[src/rtl/seg_pkg.sv]
// rtl/seg_pkg.sv - shared segment encodings, FSM state type and address defaults
package seg_pkg;

  localparam int ADDR_W_DEF    = 20;
  localparam int SEG_SHIFT_DEF = 4;
  localparam int SEG_LAT_DEF   = 1;

  localparam logic [1:0] SEG_CS = 2'd0;
  localparam logic [1:0] SEG_DS = 2'd1;
  localparam logic [1:0] SEG_SS = 2'd2;
  localparam logic [1:0] SEG_ES = 2'd3;

  typedef enum logic [2:0] {
    ST_IDLE,
    ST_SEG_RD,
    ST_SEG_CAP,
    ST_BUS0,
    ST_BUS1
  } state_t;

  // An override prefix always wins over the instruction's default segment.
  function automatic logic [1:0] eff_seg(input logic ovr, input logic [1:0] ovr_seg,
                                         input logic [1:0] def_seg);
    return ovr ? ovr_seg : def_seg;
  endfunction

endpackage

[src/rtl/seg_addr_gen_if.sv]
// rtl/seg_addr_gen_if.sv - request, segment-file and bus signals of the address generator
interface seg_addr_gen_if #(
  parameter int ADDR_W = seg_pkg::ADDR_W_DEF
);
  logic              req_valid;
  logic              req_ready;
  logic [1:0]        req_seg;
  logic              req_ovr;
  logic [1:0]        req_ovr_seg;
  logic [15:0]       req_offset;
  logic              req_word;
  logic [1:0]        seg_sel;
  logic              seg_rd;
  logic              seg_wr_active;
  logic [15:0]       seg_data;
  logic              bus_valid;
  logic              bus_ready;
  logic [ADDR_W-1:0] bus_addr;
  logic              bus_bhe_n;
  logic              bus_last;
  logic              busy;

  modport slave (
    input  req_valid, req_seg, req_ovr, req_ovr_seg, req_offset, req_word,
    input  seg_wr_active, seg_data, bus_ready,
    output req_ready, seg_sel, seg_rd, bus_valid, bus_addr, bus_bhe_n, bus_last, busy
  );

  modport master (
    output req_valid, req_seg, req_ovr, req_ovr_seg, req_offset, req_word,
    output seg_wr_active, seg_data, bus_ready,
    input  req_ready, seg_sel, seg_rd, bus_valid, bus_addr, bus_bhe_n, bus_last, busy
  );
endinterface

[src/rtl/seg_phys_add.sv]
// rtl/seg_phys_add.sv - combinational (seg << SEG_SHIFT) + offset, truncated to ADDR_W
module seg_phys_add
  import seg_pkg::*;
#(
  parameter int ADDR_W    = ADDR_W_DEF,
  parameter int SEG_SHIFT = SEG_SHIFT_DEF
) (
  input  logic [15:0]       seg,
  input  logic [15:0]       offset,
  output logic [ADDR_W-1:0] addr
);

  assign addr = (ADDR_W'(seg) << SEG_SHIFT) + ADDR_W'(offset);

endmodule

[src/rtl/seg_addr_gen.sv]
// rtl/seg_addr_gen.sv - reads the selected segment and sequences one or two physical bus cycles
module seg_addr_gen
  import seg_pkg::*;
#(
  parameter int ADDR_W    = ADDR_W_DEF,
  parameter int SEG_SHIFT = SEG_SHIFT_DEF,
  parameter int SEG_LAT   = SEG_LAT_DEF
) (
  input  logic          clk,
  input  logic          rst,
  seg_addr_gen_if.slave io
);

  localparam int               CNT_W    = (SEG_LAT > 1) ? $clog2(SEG_LAT) : 1;
  localparam logic [CNT_W-1:0] CNT_LOAD = CNT_W'(SEG_LAT - 1);

  state_t            state, state_nx;
  logic [1:0]        sel_q;
  logic [15:0]       off_q;
  logic [15:0]       seg_q;
  logic              word_q;
  logic [CNT_W-1:0]  cnt_q;
  logic [15:0]       off_p1;
  logic [ADDR_W-1:0] a0, a1;
  logic              split;

  logic              req_ready_c, seg_rd_c, bus_valid_c, bhe_n_c, last_c, busy_c;
  logic [1:0]        seg_sel_c;
  logic [ADDR_W-1:0] addr_c;

  // Second beat wraps inside the 64 KiB segment, never carrying into it.
  assign off_p1 = off_q + 16'd1;
  assign split  = word_q & off_q[0];

  seg_phys_add #(.ADDR_W(ADDR_W), .SEG_SHIFT(SEG_SHIFT)) u_add0 (
    .seg(seg_q), .offset(off_q), .addr(a0)
  );

  seg_phys_add #(.ADDR_W(ADDR_W), .SEG_SHIFT(SEG_SHIFT)) u_add1 (
    .seg(seg_q), .offset(off_p1), .addr(a1)
  );

  always_ff @(posedge clk or posedge rst) begin
    if (rst) begin
      state  <= ST_IDLE;
      sel_q  <= 2'd0;
      off_q  <= 16'd0;
      word_q <= 1'b0;
      seg_q  <= 16'd0;
      cnt_q  <= '0;
    end else begin
      state <= state_nx;
      case (state)
        ST_IDLE: begin
          if (io.req_valid) begin
            sel_q  <= eff_seg(io.req_ovr, io.req_ovr_seg, io.req_seg);
            off_q  <= io.req_offset;
            word_q <= io.req_word;
            cnt_q  <= CNT_LOAD;
          end
        end
        ST_SEG_RD: begin
          // A concurrent write may make the in-flight read stale: restart the wait.
          if (io.seg_wr_active)   cnt_q <= CNT_LOAD;
          else if (cnt_q != '0)   cnt_q <= cnt_q - CNT_W'(1);
        end
        ST_SEG_CAP: seg_q <= io.seg_data;
        default: ;
      endcase
    end
  end

  always_comb begin
    state_nx    = state;
    req_ready_c = 1'b0;
    seg_sel_c   = 2'd0;
    seg_rd_c    = 1'b0;
    bus_valid_c = 1'b0;
    addr_c      = '0;
    bhe_n_c     = 1'b1;
    last_c      = 1'b0;
    busy_c      = 1'b1;
    case (state)
      ST_IDLE: begin
        req_ready_c = 1'b1;
        busy_c      = 1'b0;
        if (io.req_valid) state_nx = ST_SEG_RD;
      end
      ST_SEG_RD: begin
        seg_sel_c = sel_q;
        seg_rd_c  = 1'b1;
        if (!io.seg_wr_active && cnt_q == '0) state_nx = ST_SEG_CAP;
      end
      ST_SEG_CAP: state_nx = ST_BUS0;
      ST_BUS0: begin
        bus_valid_c = 1'b1;
        addr_c      = a0;
        bhe_n_c     = ~word_q & ~off_q[0];
        last_c      = ~split;
        if (io.bus_ready) state_nx = split ? ST_BUS1 : ST_IDLE;
      end
      ST_BUS1: begin
        bus_valid_c = 1'b1;
        addr_c      = a1;
        bhe_n_c     = 1'b1;
        last_c      = 1'b1;
        if (io.bus_ready) state_nx = ST_IDLE;
      end
      default: state_nx = ST_IDLE;
    endcase
  end

  assign io.req_ready = req_ready_c;
  assign io.seg_sel   = seg_sel_c;
  assign io.seg_rd    = seg_rd_c;
  assign io.bus_valid = bus_valid_c;
  assign io.bus_addr  = addr_c;
  assign io.bus_bhe_n = bhe_n_c;
  assign io.bus_last  = last_c;
  assign io.busy      = busy_c;

endmodule

[src/flat_wrapper.sv]
// flat-port wrapper written by rule: the top's interface ports become plain ports
module seg_addr_gen_flat import seg_pkg::*;
#(
  parameter int ADDR_W    = ADDR_W_DEF,
  parameter int SEG_SHIFT = SEG_SHIFT_DEF,
  parameter int SEG_LAT   = SEG_LAT_DEF
)
  (clk, rst, io_req_valid, io_req_seg, io_req_ovr, io_req_ovr_seg, io_req_offset, io_req_word, io_seg_wr_active, io_seg_data, io_bus_ready, io_req_ready, io_seg_sel, io_seg_rd, io_bus_valid, io_bus_addr, io_bus_bhe_n, io_bus_last, io_busy);
  seg_addr_gen_if #(.ADDR_W(ADDR_W)) io_i ();
  input  logic clk;
  input  logic rst;
  input wire logic [$bits(io_i.req_valid)-1:0] io_req_valid;
  input wire logic [$bits(io_i.req_seg)-1:0] io_req_seg;
  input wire logic [$bits(io_i.req_ovr)-1:0] io_req_ovr;
  input wire logic [$bits(io_i.req_ovr_seg)-1:0] io_req_ovr_seg;
  input wire logic [$bits(io_i.req_offset)-1:0] io_req_offset;
  input wire logic [$bits(io_i.req_word)-1:0] io_req_word;
  input wire logic [$bits(io_i.seg_wr_active)-1:0] io_seg_wr_active;
  input wire logic [$bits(io_i.seg_data)-1:0] io_seg_data;
  input wire logic [$bits(io_i.bus_ready)-1:0] io_bus_ready;
  output wire logic [$bits(io_i.req_ready)-1:0] io_req_ready;
  output wire logic [$bits(io_i.seg_sel)-1:0] io_seg_sel;
  output wire logic [$bits(io_i.seg_rd)-1:0] io_seg_rd;
  output wire logic [$bits(io_i.bus_valid)-1:0] io_bus_valid;
  output wire logic [$bits(io_i.bus_addr)-1:0] io_bus_addr;
  output wire logic [$bits(io_i.bus_bhe_n)-1:0] io_bus_bhe_n;
  output wire logic [$bits(io_i.bus_last)-1:0] io_bus_last;
  output wire logic [$bits(io_i.busy)-1:0] io_busy;
  assign io_i.req_valid = io_req_valid;
  assign io_i.req_seg = io_req_seg;
  assign io_i.req_ovr = io_req_ovr;
  assign io_i.req_ovr_seg = io_req_ovr_seg;
  assign io_i.req_offset = io_req_offset;
  assign io_i.req_word = io_req_word;
  assign io_i.seg_wr_active = io_seg_wr_active;
  assign io_i.seg_data = io_seg_data;
  assign io_i.bus_ready = io_bus_ready;
  assign io_req_ready = io_i.req_ready;
  assign io_seg_sel = io_i.seg_sel;
  assign io_seg_rd = io_i.seg_rd;
  assign io_bus_valid = io_i.bus_valid;
  assign io_bus_addr = io_i.bus_addr;
  assign io_bus_bhe_n = io_i.bus_bhe_n;
  assign io_bus_last = io_i.bus_last;
  assign io_busy = io_i.busy;
  seg_addr_gen #(.ADDR_W(ADDR_W), .SEG_SHIFT(SEG_SHIFT), .SEG_LAT(SEG_LAT)) u_core (.clk(clk), .rst(rst), .io(io_i));
endmodule
[config.mk]
export PLATFORM = asap7
export DESIGN_NAME = seg_addr_gen_flat
export DESIGN_NICKNAME = d
export VERILOG_FILES = /design/src/rtl/seg_pkg.sv /design/src/rtl/seg_addr_gen_if.sv /design/src/rtl/seg_phys_add.sv /design/src/rtl/seg_addr_gen.sv /design/src/flat_wrapper.sv
export SDC_FILE = /design/constraint.sdc
export NUM_CORES = 1
export LEC_CHECK = 0
export BUFFER_PORTS_ARGS = -buffer_cell BUFx2_ASAP7_75t_R
export CAP_MARGIN = 20
export CORE_ASPECT_RATIO = 1.2
export CORE_MARGIN = 1.2
export CORE_UTILIZATION = 55
export CORNER = TC
export CTS_CLUSTER_DIAMETER = 15
export DETAILED_ROUTE_END_ITERATION = 16
export GPL_TIMING_DRIVEN = 1
export PLACE_DENSITY = 0.91
export SLEW_MARGIN = 20
export SYNTH_ARGS = -nofsm -noshare
export SYNTH_HDL_FRONTEND = slang
export SYNTH_SLANG_ARGS = --single-unit
[constraint.sdc]
# times in ps, capacitances in fF
create_clock -name clk -period 540 [get_ports clk]
set_input_delay 27 -clock clk [delete_from_list [all_inputs] [get_ports clk]]
set_output_delay 27 -clock clk [all_outputs]
set_load 0.5 [all_outputs]
==> impl.org, run 1 <==
** Floorplan
- The floorplan has 37 rows.
- The core region is between 80 and 90 um2.
- The die covers around 140 um2.
- For this configuration, the core starts out at a cell density of 56.6%.
- Boundary pin count :: 71
- Floorplan die width :: between 10 and 15 um
- Chip Height :: between 10 and 15 um

** Setup path
- Category of the worst setup path launch point :: flip-flop
- Cell class contributing the biggest share of worst-path delay :: simple AND/OR/NAND/NOR gates
- Data on the critical path arrives at its endpoint at 516 ps.
- The number of cells on the worst reg-to-reg path is 6.
- CP Data Required Time :: ~500 ps
- Kind of end point of the critical path :: primary output
- In this run the number of cells on the critical path is 11.
- The critical path is of the flip-flop to primary output type.
- Critical path cell sequence :: OR4x1 > OR5x1 > OR3x2 > XOR2x2 > OR2x2 > OR4x1 > OA33x2 > AND2x4 > XOR2x2 > AND2x4 > BUFx6f
- The endpoint identified for the worst register-to-register timing path is u_core.seg_q[9].
- Buf+Inv Stages, Crit Path :: 1
- Register-to-register setup slack :: between 150 and 200 ps
- The slowest stage of the critical path is the DFFASRHQNx1_ASAP7_75t_R cell.
- In this run the worst path has a maximum fanout of 7.
- Maximum cell stage delay along the critical path :: about 68 ps
- The worst register-to-register path begins at u_core.state[2].

** Synth
- Among all flip-flop cells after synthesis, the most frequent one is DFFASRHQNx1_ASAP7_75t_R.
- The synthesized netlist devotes between 20% and 30% of its cell area to compound gates.
- Of the total synthesized cell area, the portion taken by XOR and XNOR cells is between 10% and 20%.
- Synthesized area divided by synthesized cell count :: around 0.13 um2
- Async set-reset flop share out of synthesis :: 100%
- Main combinational cell family by area after synthesis :: simple AND/OR/NAND/NOR gates
- Post-synthesis simple-gate area fraction :: a little over a quarter
- Of the total synthesized cell area, the portion taken by full adders, half adders and majority gates is under 10%.
- Syn Std Cell Area :: about 48 um2
- Synthesis produced 370 cells.
- Largest area contributor in the netlist :: DFFASRHQNx1_ASAP7_75t_R
- In this run, synthesis produced a sequential element count of 38.
- Sequential elements use roughly 30% of the synthesized area.
- For this run, the number of Yosys warnings is 1.
- Count of unique library cells instantiated by Yosys :: 36
- Largest cells by area after synthesis :: DFFASRHQNx1_ASAP7_75t_R, OA21x2_ASAP7_75t_R, NAND2x1_ASAP7_75t_R, XNOR2x2_ASAP7_75t_R, AO21x1_ASAP7_75t_R
- Top cell type's share of synthesized area :: between 30% and 40%

** Cells and area
- Once layout is complete, the cells apart from fillers number approximately 620.
- For this run, the post-layout net count is 589.
- Count of antenna diodes in the layout :: 0
- From synthesis to final layout, the design area changed by 31.8%.
- Cells with a size suffix above 1 make up 55.4% of the layout.
- The layout has approximately 400 filler cells.

** GRT
- Entering global routing, the biggest net connects 39 pins.
- Total congestion overflow after global routing :: 0
- All-layer global routing usage :: ~9%
- The first global-routing pass estimated 1680 um of wire.
- Via count of the first global-routing pass :: 3730

** Clock tree
- Counting the buffers created by CTS gives 5.
- Count of clock tree sinks :: 38
- Clock transition at the registers of the reported paths :: 34 ps
- At the later pin of the worst-skew pair, clock insertion delay measures ~54 ps.
- TritonCTS built the clock tree.
- In this run the deepest clock path goes through 2 buffers.
- In this run the clock root is driven by a BUFx2_ASAP7_75t_R.
- Depth of the CTS H-tree :: 2

** Flow run
- Max-cap violations in this run came to 0.

** Placement
- After detailed placement, the design holds a cell count of 543.
- Routability-driven placement finished with a final weighted congestion of slightly below 0.6.
- Half-perimeter wire length of the detailed placement result :: slightly below 800 um
- Number of port buffers :: 70

** Power and ir drop
- Of the total power, the share spent switching nets is around two fifths.
- Power comes to ~0.00096 W.
- In this run, the clock network consumes under 10% of the power.
- Internal power component :: ~0.0006 W
- Per report_power, the combinational group accounts for about three quarters of the total.
- The analysis attributes to cell leakage a power of between 40 and 50 nW.
- IR analysis of the VDD net gives a maximum drop of slightly below 0.004 V.
- For this design the ratio of total power to cell area is between 15000 and 20000 nW/um2.
- Part of the total power dissipated in sequential elements :: a little over a fifth
- The analysis attributes to net switching a power of 0.000370 W.

** STA
- The number of endpoints with negative hold slack in the final report is 0.
- Once routing completed, OpenROAD measured the worst setup slack at -3.36 ps.
- Final Max Tran Viols :: 0
- Setup repair after global routing could not meet its margin everywhere.
- Measured against its own limit, the worst slew margin works out to 28.5%.
- Final critical-path share of the clock period :: 101%
- Count of final setup violators :: 2
- Fin Clk Skew :: roughly 4 ps
- Total negative slack :: -3.38 ps
- Worst Tran Pin Value :: about 230 ps
- Clock period minus final worst setup slack :: between 500 and 600 ps
- Derived from the worst setup path, the maximum achievable clock frequency is roughly 1800 MHz.

** Routing
- DRC violation total after the first TritonRoute iteration :: between 80 and 90
- After detailed routing, the average wire length per cell comes to 1.70 um.
- Count of TritonRoute iterations in the first routing pass :: 4
- DRC violation count after routing :: 0
- Count of vias placed by the detailed router :: 3989
- The final layout contains routed wiring with a total length of 1050 um.
- The count of nets left with antenna violations once routing finished came out at 0.
- Dividing the detail-routed via count by the number of cells gives approximately 6.4.

** Hold path
- Hold/Removal Path Class :: primary input to asynchronous set/reset pin

** Status
- Result of the run :: complete, but fails checks
- Violations in the final reports :: setup timing
-- power groups by stage --
stage               Sequential (W)  Combinational [W]  Clock [W]
finish                    0.000201           0.000707  0.0000560
global route              0.000204           0.000735  0.0000590
CTS                       0.000203           0.000669  0.0000563
detailed placement        0.000206           0.000640          0
global placement          0.000204           0.000629          0
floorplan                 0.000186           0.000564          0
-- cells in the final DEF, fill, tap and decap left out, types with 2 or more instances in the layout --
master / instances
NAND2x1_ASAP7_75t_R: 38
MAJx2_ASAP7_75t_R: 5
OR3x1_ASAP7_75t_R: 20
AOI21x1_ASAP7_75t_R: 5
AND5x1_ASAP7_75t_R: 2
AND3x2_ASAP7_75t_R: 2
AND3x1_ASAP7_75t_R: 4
AO211x2_ASAP7_75t_R: 2
TIEHIx1_ASAP7_75t_R: 38
BUFx8_ASAP7_75t_R: 3
OR5x1_ASAP7_75t_R: 3
BUFx2_ASAP7_75t_R: 112
OR4x1_ASAP7_75t_R: 11
OAI21x1_ASAP7_75t_R: 8
NOR2x1_ASAP7_75t_R: 15
OA31x2_ASAP7_75t_R: 3
BUFx3_ASAP7_75t_R: 48
INVx1_ASAP7_75t_R: 23
XNOR2x2_ASAP7_75t_R: 18
OA211x2_ASAP7_75t_R: 11
NOR3x1_ASAP7_75t_R: 4
OR3x2_ASAP7_75t_R: 2
AND2x2_ASAP7_75t_R: 15
BUFx6f_ASAP7_75t_R: 3
AOI22x1_ASAP7_75t_R: 2
AND2x4_ASAP7_75t_R: 2
OR2x2_ASAP7_75t_R: 15
AO21x1_ASAP7_75t_R: 26
AO32x1_ASAP7_75t_R: 3
OA21x2_ASAP7_75t_R: 47
XOR2x2_ASAP7_75t_R: 12
DFFASRHQNx1_ASAP7_75t_R: 38
-- per-stage QoR --
step | hold slack (ps) | utilization [%] | worst slack (ps) | instance area (um2)
6_report | 4.33 | 74.6 | -3.36 | 63.2
5_1_grt | 0.0698 | 74.6 | -15.4 | 63.2
4_1_cts | 1.34 | 72.2 | -9.67 | 61.1
3_5_place_dp | 43.3 | 66.6 | 26.5 | 56.4
3_3_place_gp | 43.1 | 66.6 | 37.7 | 56.4
2_1_floorplan | 23.4 | - | 46.7 | 49.5
-- worst reg2reg max path, stage delays in order (launching register included) --
cell                     delay, ps
DFFASRHQNx1_ASAP7_75t_R         64
BUFx3_ASAP7_75t_R               33
INVx1_ASAP7_75t_R               24
OR3x1_ASAP7_75t_R              104
BUFx3_ASAP7_75t_R               62
NAND2x1_ASAP7_75t_R             16
OA21x2_ASAP7_75t_R              24
-- logic make-up (layout without fill, tap and decap cells) --
logic type,after synthesis,in the layout
buf+inv,49,189
xor+xnor,30,30
fa+ha+maj,5,5
simple gates,135,135
flops,38,38
other cells,1,38
compound gates,112,112
-- cells in the mapped netlist (11+ instances only) --
cell type	number
OA21x2_ASAP7_75t_R	47
DFFASRHQNx1_ASAP7_75t_R	38
NAND2x1_ASAP7_75t_R	38
AO21x1_ASAP7_75t_R	26
BUFx2_ASAP7_75t_R	23
INVx1_ASAP7_75t_R	23
OR3x1_ASAP7_75t_R	22
XNOR2x2_ASAP7_75t_R	18
AND2x2_ASAP7_75t_R	15
NOR2x1_ASAP7_75t_R	15
OR2x2_ASAP7_75t_R	15
XOR2x2_ASAP7_75t_R	12
OA211x2_ASAP7_75t_R	11
OR4x1_ASAP7_75t_R	11
-- flip-flops by register name (all words and copies together) (netlist names) --
name / count
u_core.off_q: 16
u_core.seg_q: 16
u_core.sel_q: 2
u_core.state: 3
u_core.word_q: 1
-- area by class of cell --
type	instances	area (um2)	share of cell area, %
inverter	23	1.01	1.59
timing repair buffer	158	12.4	19.7
tie	38	1.66	2.63
tap	74	2.16	3.42
multi-input combinational	282	30.6	48.5
clock buffer	8	0.889	1.41
sequential	38	14.4	22.8
-- routing by layer --
layer / wire (um) / GRT usage, %
M2: 351 / 17.8
M3: 560 / 20.1
M4: 102 / 3.07
M5: 39 / 3.02
M6: 0 / 0
M7: 0 / 0
-- worst max path at each step --
stage	startpoint	to
2_1_floorplan	u_core.off_q[1]	io_bus_addr[16]
3_3_place_gp	u_core.off_q[3]	io_bus_addr[14]
3_5_place_dp	u_core.off_q[3]	io_bus_addr[14]
4_1_cts	u_core.off_q[0]	io_bus_addr[16]
5_1_grt	u_core.off_q[0]	io_bus_addr[16]
6_report	u_core.off_q[3]	io_bus_addr[16]
-- timing repair --
action | CTS | global route
setup buffers | 11 | 14
gates resized for setup | 10 | 6
endpoints found under the hold margin | 35 | 9
hold buffers | 36 | 9
pin swaps | 15 | 21
setup endpoints to repair | 8 | 7
Note: power is estimated with default switching activity, not from simulation.
==> run 2: changes to the inputs <==
--- a/config.mk
+++ b/config.mk
@@ -7,14 +7,13 @@
 export LEC_CHECK = 0
 export BUFFER_PORTS_ARGS = -buffer_cell BUFx2_ASAP7_75t_R
 export CAP_MARGIN = 20
-export CORE_ASPECT_RATIO = 1.2
 export CORE_MARGIN = 1.2
 export CORE_UTILIZATION = 55
 export CORNER = TC
 export CTS_CLUSTER_DIAMETER = 15
 export DETAILED_ROUTE_END_ITERATION = 16
 export GPL_TIMING_DRIVEN = 1
-export PLACE_DENSITY = 0.91
+export PLACE_DENSITY = 0.8
 export SLEW_MARGIN = 20
 export SYNTH_ARGS = -nofsm -noshare
 export SYNTH_HDL_FRONTEND = slang
==> impl.org, run 2 (synthesized netlist as in run 1, its figures left out) <==
** Routing
- DRC violation count after routing :: 0 (unchanged)
- The total routed wirelength came to 1020 um (-3.4%).
- The average vias per placed instance was 6.50 (+1.1%).
- The via count of the routed design was 3897 (-2.3%).
- Post-DR wirelength/cell :: 1.70 um (about the same)
- The number of design-rule violations left by the first detailed-router iteration was 76 (-13%).
- The final antenna-violating net count came to 0 (unchanged).
- Count of TritonRoute iterations in the first routing pass :: 4 (unchanged)

** Floorplan
- The area enclosed by the die boundary came to 138 um2 (-0.14%).
- Core box area :: 85.3 um2 (+0.67%)
- The number of standard-cell rows in the floorplan is 34 (-8.1%).
- The boundary pin count is 71 (unchanged).
- Initial core utilization :: 56.2% (-0.38 points)
- Chip Height :: 11.7 um (-7.1%)
- Floorplan die width :: 11.7 um (+7.4%)

** Cells and area
- Area taken by flip-flops and latches :: 14.4 um2 (unchanged)
- The number of antenna cells inserted is 0 (unchanged).
- From synthesis to final layout, the design area changed by 29.6%.
- The share of final-layout standard cells stronger than drive strength 1 came to 54.5% (-0.88 points).
- In the layout the commonest cells are BUFx2_ASAP7_75t_R, OA21x2_ASAP7_75t_R, DFFASRHQNx1_ASAP7_75t_R, TIEHIx1_ASAP7_75t_R, NAND2x1_ASAP7_75t_R.
- The number of filler instances in the final layout was 438 (+10%).
- Net count of the finished layout :: 574 (-2.5%)
- The utilization of the core after routing came to 72.8% (-1.8 points).
- Total area of multi-input combinational cells :: 30.8 um2 (+0.62%)
- Number of standard cells in the layout, taps in and fillers out :: 600 (-3.4%)
- Registers with the most flip-flops :: u_core.off_q x16, u_core.seg_q x16, u_core.state x3
- The library cell used most frequently in the layout, excluding fill and tap cells, is BUFx2_ASAP7_75t_R.

** STA
- Setup repair after global routing could not meet its margin everywhere.
- Highest achievable clock rate :: 1840 MHz (about the same)
- The number of endpoints with negative hold slack in the final report came to 0 (unchanged).
- The worst hold slack across all endpoints came to 4.48 ps (+0.154 ps).
- PnR worst setup slack :: -3.32 ps (+0.0460 ps)
- Headroom to the max-slew limit :: 62.5% (+34 points)
- Final critical-path share of the clock period :: 101% (about the same)
- Fin Clk Skew :: 5.18 ps (+1.18 ps)
- The final period demand of the worst path was 543 ps (-0.0460 ps).
- The final setup violation count came to 1 (-1).
- The slew of the pin with the lowest slew margin was 120 ps (-109 ps).
- The max-slew violation count was 0 (unchanged).

** Setup path
- Reg2reg path depth :: 6 (unchanged)
- Number of gates on the worst path with buffers counted :: 11 (unchanged)
- The endpoint identified for the worst register-to-register timing path is u_core.off_q[8].
- Buf+Inv Stages, Crit Path :: 1 (unchanged)
- Critical path cell sequence :: OR4x1 > OR5x1 > OR5x1 > AND3x2 > OR3x1 > OR4x1 > OA33x2 > AND2x4 > XOR2x2 > AND2x4 > BUFx6f
- Kind of end point of the critical path :: primary output
- Crit path DAT :: 516 ps (about the same)
- The critical path ends at io_bus_addr[16].
- Among cell families on the critical path, the largest total delay comes from simple AND/OR/NAND/NOR gates.
- The required time of the worst setup path is 513 ps (about the same).
- The startpoint identified for the worst register-to-register timing path is u_core.state[2].
- Maximum cell stage delay along the critical path :: 68 ps (about the same)
- The slowest stage of the critical path belongs to the cell DFFASRHQNx1_ASAP7_75t_R.
- Timing startpoint of the critical path :: u_core.off_q[2]
- Max FO, Critical Path :: 7 (unchanged)
- Category of the worst setup path launch point :: flip-flop
- The setup path with the least slack is of type flip-flop to primary output.
- Register-to-register setup slack :: 207 ps (+8 ps)

** GRT
- Via count of the first global-routing pass :: 3584 (-3.9%)
- All-layer global routing usage :: 8.93% (-0.16 points)
- Wire length of the first global-routing pass :: 1620 um (-3.3%)
- The largest net degree at the start of global routing came to 39 (unchanged).
- The leftover overflow at the end of global routing came to 0 (unchanged).

** Clock tree
- The clock transition at the register clock pins on the worst setup and hold paths after CTS is 37 ps (+2 ps).
- Cell at the root of the clock tree :: BUFx2_ASAP7_75t_R
- Clk Latency, worst-skew pair :: 54 ps (about the same)
- Max Buffers Root-to-Sink :: 2 (unchanged)
- The total clock buffers created by CTS came to 5 (unchanged).
- Depth of the CTS H-tree :: 2 (unchanged)
- The total number of clock tree sinks is 38 (unchanged).
- TritonCTS clock tree :: built

** Placement
- Half-perimeter wire length of the detailed placement result :: 752 um (-2.5%)
- The routability-driven placement congestion ratio came to 0.590 (+2.1%).
- Number of port buffers :: 70 (unchanged)
- Number of cells after detailed placement :: 534 (-1.7%)

** Flow run
- Max-capacitance violation count :: 0 (unchanged)

** Power and ir drop
- The maximum resistive drop on vdd came to 0.00534 V (+35%).
- The power density relative to cell area is 15100 nW/um2 (-0.86%).
- The standby leakage power is 48.5 nW (-1.3%).
- The post-layout total power is 0.000939 W (-2.6%).

** Status
- The checks that failed: setup timing.
- Result of the run :: complete, but fails checks

** Hold path
- Hold/Removal Path Class :: primary input to asynchronous set/reset pin
## run 2: cell count changes in the layout (fill, tap and decap cells not counted)
| cell | delta |
|---|---|
| NAND2x1_ASAP7_75t_R | -1 |
| BUFx3_ASAP7_75t_R | -13 |
| NOR3x2_ASAP7_75t_R | +1 |
| NOR3x1_ASAP7_75t_R | -1 |
| BUFx12f_ASAP7_75t_R | +1 |
| BUFx10_ASAP7_75t_R | +1 |
| BUFx8_ASAP7_75t_R | -2 |
| BUFx6f_ASAP7_75t_R | +1 |
| NAND2x2_ASAP7_75t_R | +1 |
| BUFx2_ASAP7_75t_R | -3 |
## run 2: area by class of cell
type / instances / share of cell area [%]
clock buffer: 8 / 1.31
timing repair buffer: 143 / 18.4
tap: 68 / 3.19
inverter: 23 / 1.62
tie: 38 / 2.68
sequential: 38 / 23.2
multi-input combinational: 282 / 49.6
## run 2: timing repair
| item | in CTS | in global routing |
|---|---|---|
| pin swaps | 4 | 21 |
| endpoints found under the setup margin | 8 | 7 |
| hold endpoints to repair | 35 | 1 |
| hold buffers | 36 | 1 |
| setup buffers | 9 | 10 |
| gates resized for setup | 4 | 12 |
## run 2: worst register-to-register path: stages (launching register included)
cell and delay (ps):
DFFASRHQNx1_ASAP7_75t_R 65, BUFx3_ASAP7_75t_R 33, AND3x1_ASAP7_75t_R 59, NAND2x1_ASAP7_75t_R 58, BUFx3_ASAP7_75t_R 58, NAND2x1_ASAP7_75t_R 21
OA21x2_ASAP7_75t_R 24
## run 2: power by group
group / total (W) / internal [W] / switching (W)
combinational: 0.000682 / 0.000405 / 0.000277
sequential: 0.000205 / 0.000146 / 0.0000590
clock: 0.0000526 / 0.0000251 / 0.0000275
total: 0.000939 / 0.000576 / 0.000363
## run 2: through the flow
stage	setup WS, ps	TNS (ps)	cell area (um2)
2_1_floorplan	46.7	0	49.5
3_3_place_gp	38.5	0	55.9
3_5_place_dp	31.1	0	55.9
4_1_cts	1.44	0	60.3
5_1_grt	-16.2	-66.9	62.1
6_report	-3.32	-3.32	62.1
## run 2: per-layer routing
metal,up-vias,track usage (%),routed length [um]
M2,2070,18.9,361
M3,229,19.2,519
M7,-,0,0
M6,0,0,0
M5,0,2.24,37
M1,1563,-,-
M4,35,2.84,98
## run 2: how the worst min path moves through the flow
| stage | end | startpoint |
|---|---|---|
| finish | u_core.seg_q[0] | rst |
| CTS | u_core.sel_q[0] | io_req_ovr |
| floorplan | u_core.state[2] | io_bus_ready |
| global route | u_core.sel_q[1] | io_req_seg[1] |
| global placement | u_core.state[2] | io_bus_ready |
| detailed placement | u_core.state[2] | io_bus_ready |
==> run 3: changes to the inputs <==
--- a/config.mk
+++ b/config.mk
@@ -10,6 +10,7 @@
 export CORE_MARGIN = 1.2
 export CORE_UTILIZATION = 55
 export CORNER = TC
+export CTS_BUF_LIST = BUFx2_ASAP7_75t_R BUFx4_ASAP7_75t_R BUFx8_ASAP7_75t_R
 export CTS_CLUSTER_DIAMETER = 15
 export DETAILED_ROUTE_END_ITERATION = 16
 export GPL_TIMING_DRIVEN = 1
==> impl.org, run 3 (synthesized netlist as in run 1, its figures left out) <==
** Cells and area
- The final non-filler cell area is 61.3 um2 (-1.2%).
- The count of nets after finishing came to 571 (-0.52%).
- From synthesis to final layout, the design area changed by 28.0%.
- The number of antenna cells inserted came to 0 (unchanged).
- Fillers :: 446 (+1.8%)
- Number of standard cells in the layout, taps in and fillers out :: 597 (-0.50%)
- Commonest non-fill, non-tap cells in the layout :: BUFx2_ASAP7_75t_R, OA21x2_ASAP7_75t_R, DFFASRHQNx1_ASAP7_75t_R, TIEHIx1_ASAP7_75t_R, NAND2x1_ASAP7_75t_R
- Leaving out fill and tap cells, the most frequent cell in the layout is BUFx2_ASAP7_75t_R.
- Proportion of layout cells with a drive suffix above 1 :: 53.9% (-0.64 points)
- In the final layout, the registers with the most flip-flops are u_core.off_q x16, u_core.seg_q x16, u_core.state x3.

** GRT
- The wire length of the first global-routing pass is 1610 um (-0.68%).
- The leftover overflow at the end of global routing was 0 (unchanged).
- Via count of the first global-routing pass :: 3556 (-0.78%)
- All-layer global routing usage :: 8.85% (-0.082 points)
- The largest net degree at the start of global routing came to 39 (unchanged).

** Floorplan
- The overall die height was 11.7 um (unchanged).
- Floorplan die width :: 11.7 um (unchanged)
- The initial core utilization came to 56.2% (unchanged).
- Boundary pin count :: 71 (unchanged)
- The area enclosed by the die boundary was 138 um2 (unchanged).
- Core box area :: 85.3 um2 (unchanged)
- Standard-cell row count :: 34 (unchanged)

** STA
- The final setup TNS is 0 ps (+3.32 ps).
- The worst-case clock skew came to 5.01 ps (-0.169 ps).
- Final critical-path share of the clock period :: 99.9% (-0.70 points)
- The number of endpoints with negative hold slack in the final report was 0 (unchanged).
- Headroom to the max-slew limit :: 63.1% (+0.60 points)
- The max-slew violation count came to 0 (unchanged).
- The highest clock rate came to 1850 MHz (+0.70%).
- Setup repair after global routing could not meet its margin everywhere.
- The final period demand of the worst path is 540 ps (-3.77 ps).
- The worst setup slack after layout is 0.456 ps (+3.77 ps).
- Worst Tran Pin Value :: 118 ps (-1.91 ps)
- The final setup violation count was 0 (-1).

** Routing
- Post-DR wirelength/cell :: 1.67 um (-1.5%)
- Residual antenna-violating net count after detailed routing :: 0 (unchanged)
- The routed length on M4 is 95 um (-3.1%).
- DRC violation count after routing :: 0 (unchanged)
- The M2 layer wirelength in the final routing was 355 um (-1.7%).
- The via count of the routed design was 3874 (-0.59%).
- Total wire length after detailed routing :: 997 um (-2.0%)
- The first-pass detailed-route iteration total is 4 (unchanged).
- The average vias per placed instance is 6.49 (about the same).
- M3 wire len :: 511 um (-1.5%)
- DRC violation total after the first TritonRoute iteration :: 107 (+41%)

** Clock tree
- TritonCTS clock tree :: built
- Max Buffers Root-to-Sink :: 2 (unchanged)
- Count of clock tree sinks :: 38 (unchanged)
- Total clock buffers created by CTS :: 5 (unchanged)
- The number of levels the H-tree was split into came to 2 (unchanged).
- The tree is rooted in a BUFx2_ASAP7_75t_R.
- The clock insertion delay at the later pin of the skew report is 53 ps (about the same).
- Clock transition at the registers of the reported paths :: 36 ps (about the same)

** Placement
- Half-perimeter wire length of the detailed placement result :: 752 um (unchanged)
- Number of port buffers :: 70 (unchanged)
- Final weighted congestion of routability-driven global placement :: 0.590 (unchanged)
- The instance count after placement with tap cells included was 534 (unchanged).
- The instance area at placement was 55.9 um2 (unchanged).
- The placement-stage worst setup slack came to 31.1 ps (unchanged).

** Setup path
- Timing startpoint of the critical path :: u_core.off_q[3]
- Category of the worst setup path launch point :: flip-flop
- R2R Path Start :: u_core.state[2]
- The largest individual stage delay along the critical path comes from the cell DFFASRHQNx1_ASAP7_75t_R.
- Crit path DAT :: 513 ps (-4 ps)
- The largest fanout on the critical path is 7 (unchanged).
- Maximum cell stage delay along the critical path :: 67 ps (about the same)
- Traced cell by cell, the critical path runs through OR4x1 > OR5x1 > OR3x1 > XOR2x2 > OR2x2 > OR4x1 > OA33x2 > AND2x4 > XOR2x2 > AND2x4 > BUFx2.
- Kind of end point of the critical path :: primary output
- The required time of the worst setup path was 513 ps (about the same).
- Cell class contributing the biggest share of worst-path delay :: simple AND/OR/NAND/NOR gates
- Buf+Inv Stages, Crit Path :: 1 (unchanged)
- Crit path kind :: flip-flop to primary output

** Power and ir drop
- The share of total power in sequential cells is 22.0% (+0.2 points).
- Power, Total :: 0.000925 W (-1.5%)
- The maximum resistive drop on vdd came to 0.00533 V (about the same).
- The power density relative to cell area was 15100 nW/um2 (-0.22%).
- Fraction of power spent switching nets :: 38.8% (+0.15 points)
- Net load switching power :: 0.000359 W (-1.1%)
- Leakage power figure :: 46.8 nW (-3.5%)
- The power share of the clock group was 4.9% (-0.7 points).
- The cell-internal power is 0.000566 W (-1.7%).
- The share of total power in combinational logic came to 73.1% (+0.5 points).

** Status
- Result of the run :: finished, final reports clean

** Hold path
- Hold/Removal Path Class :: primary input to flip-flop
- HP Start :: io_req_ovr

** Flow run
- The count of maximum capacitance violations is 0 (unchanged).
## run 3: final cells by class
cell class / count / area (um2) / area share (%)
clock buffer: 7 / 0.612 / 0.999
clock inverter: 1 / 0.0583 / 0.0951
inverter: 23 / 1.01 / 1.64
multi-input combinational: 282 / 30.7 / 50.0
sequential: 38 / 14.4 / 23.5
tap: 68 / 1.98 / 3.23
tie: 38 / 1.66 / 2.71
timing repair buffer: 140 / 10.9 / 17.8
## run 3: final timing paths
kind	to	slack, ps	depth (start not counted)
min in group asynchronous	u_core.seg_q[0]	5	3
max reg2reg	u_core.off_q[8]	207	6
min reg2reg	u_core.sel_q[1]	58	1
min	u_core.sel_q[1]	3	3
max in group asynchronous	u_core.seg_q[10]	499	3
max	io_bus_addr[16]	0.5	11
## run 3: stage by stage
stage | hold slack, ps | utilization, %
finish | 3.40 | 71.9
global route | 0.429 | 71.9
CTS | 4.13 | 70.5
detailed placement | 43.4 | 65.6
global placement | 43.0 | 65.6
floorplan | 23.4 | -
## run 3: metal layers
metal  share of wire [%]  track usage, %  up-vias
M1                     -               -     1558
M2                    36            19.0     2066
M3                    51            19.0      216
M4                   9.5            2.78       34
M5                   3.5            2.15        0
M6                     0               0        0
M7                     0               0        -
## run 3: power by group through the flow
| stage | combinational (W) | clock (W) | sequential (W) |
|---|---|---|---|
| after global routing | 0.000707 | 0.0000483 | 0.000208 |
| final | 0.000676 | 0.0000453 | 0.000204 |
| after global placement | 0.000620 | 0 | 0.000210 |
| after floorplan | 0.000564 | 0 | 0.000186 |
| after CTS | 0.000647 | 0.0000457 | 0.000204 |
| after detailed placement | 0.000627 | 0 | 0.000212 |
## run 3: worst reg2reg max path, stage by stage (launching register included)
cell	delay, ps
DFFASRHQNx1_ASAP7_75t_R	65
BUFx3_ASAP7_75t_R	33
AND3x1_ASAP7_75t_R	59
NAND2x1_ASAP7_75t_R	58
BUFx3_ASAP7_75t_R	58
NAND2x1_ASAP7_75t_R	21
OA21x2_ASAP7_75t_R	24
## run 3: timing repair
action | in CTS | in global routing
pin swaps | 4 | 3
setup buffers | 9 | 9
gates resized for setup | 4 | 4
endpoints found under the setup margin | 8 | 7
hold buffers | 36 | 0
hold endpoints to repair | 35 | 0
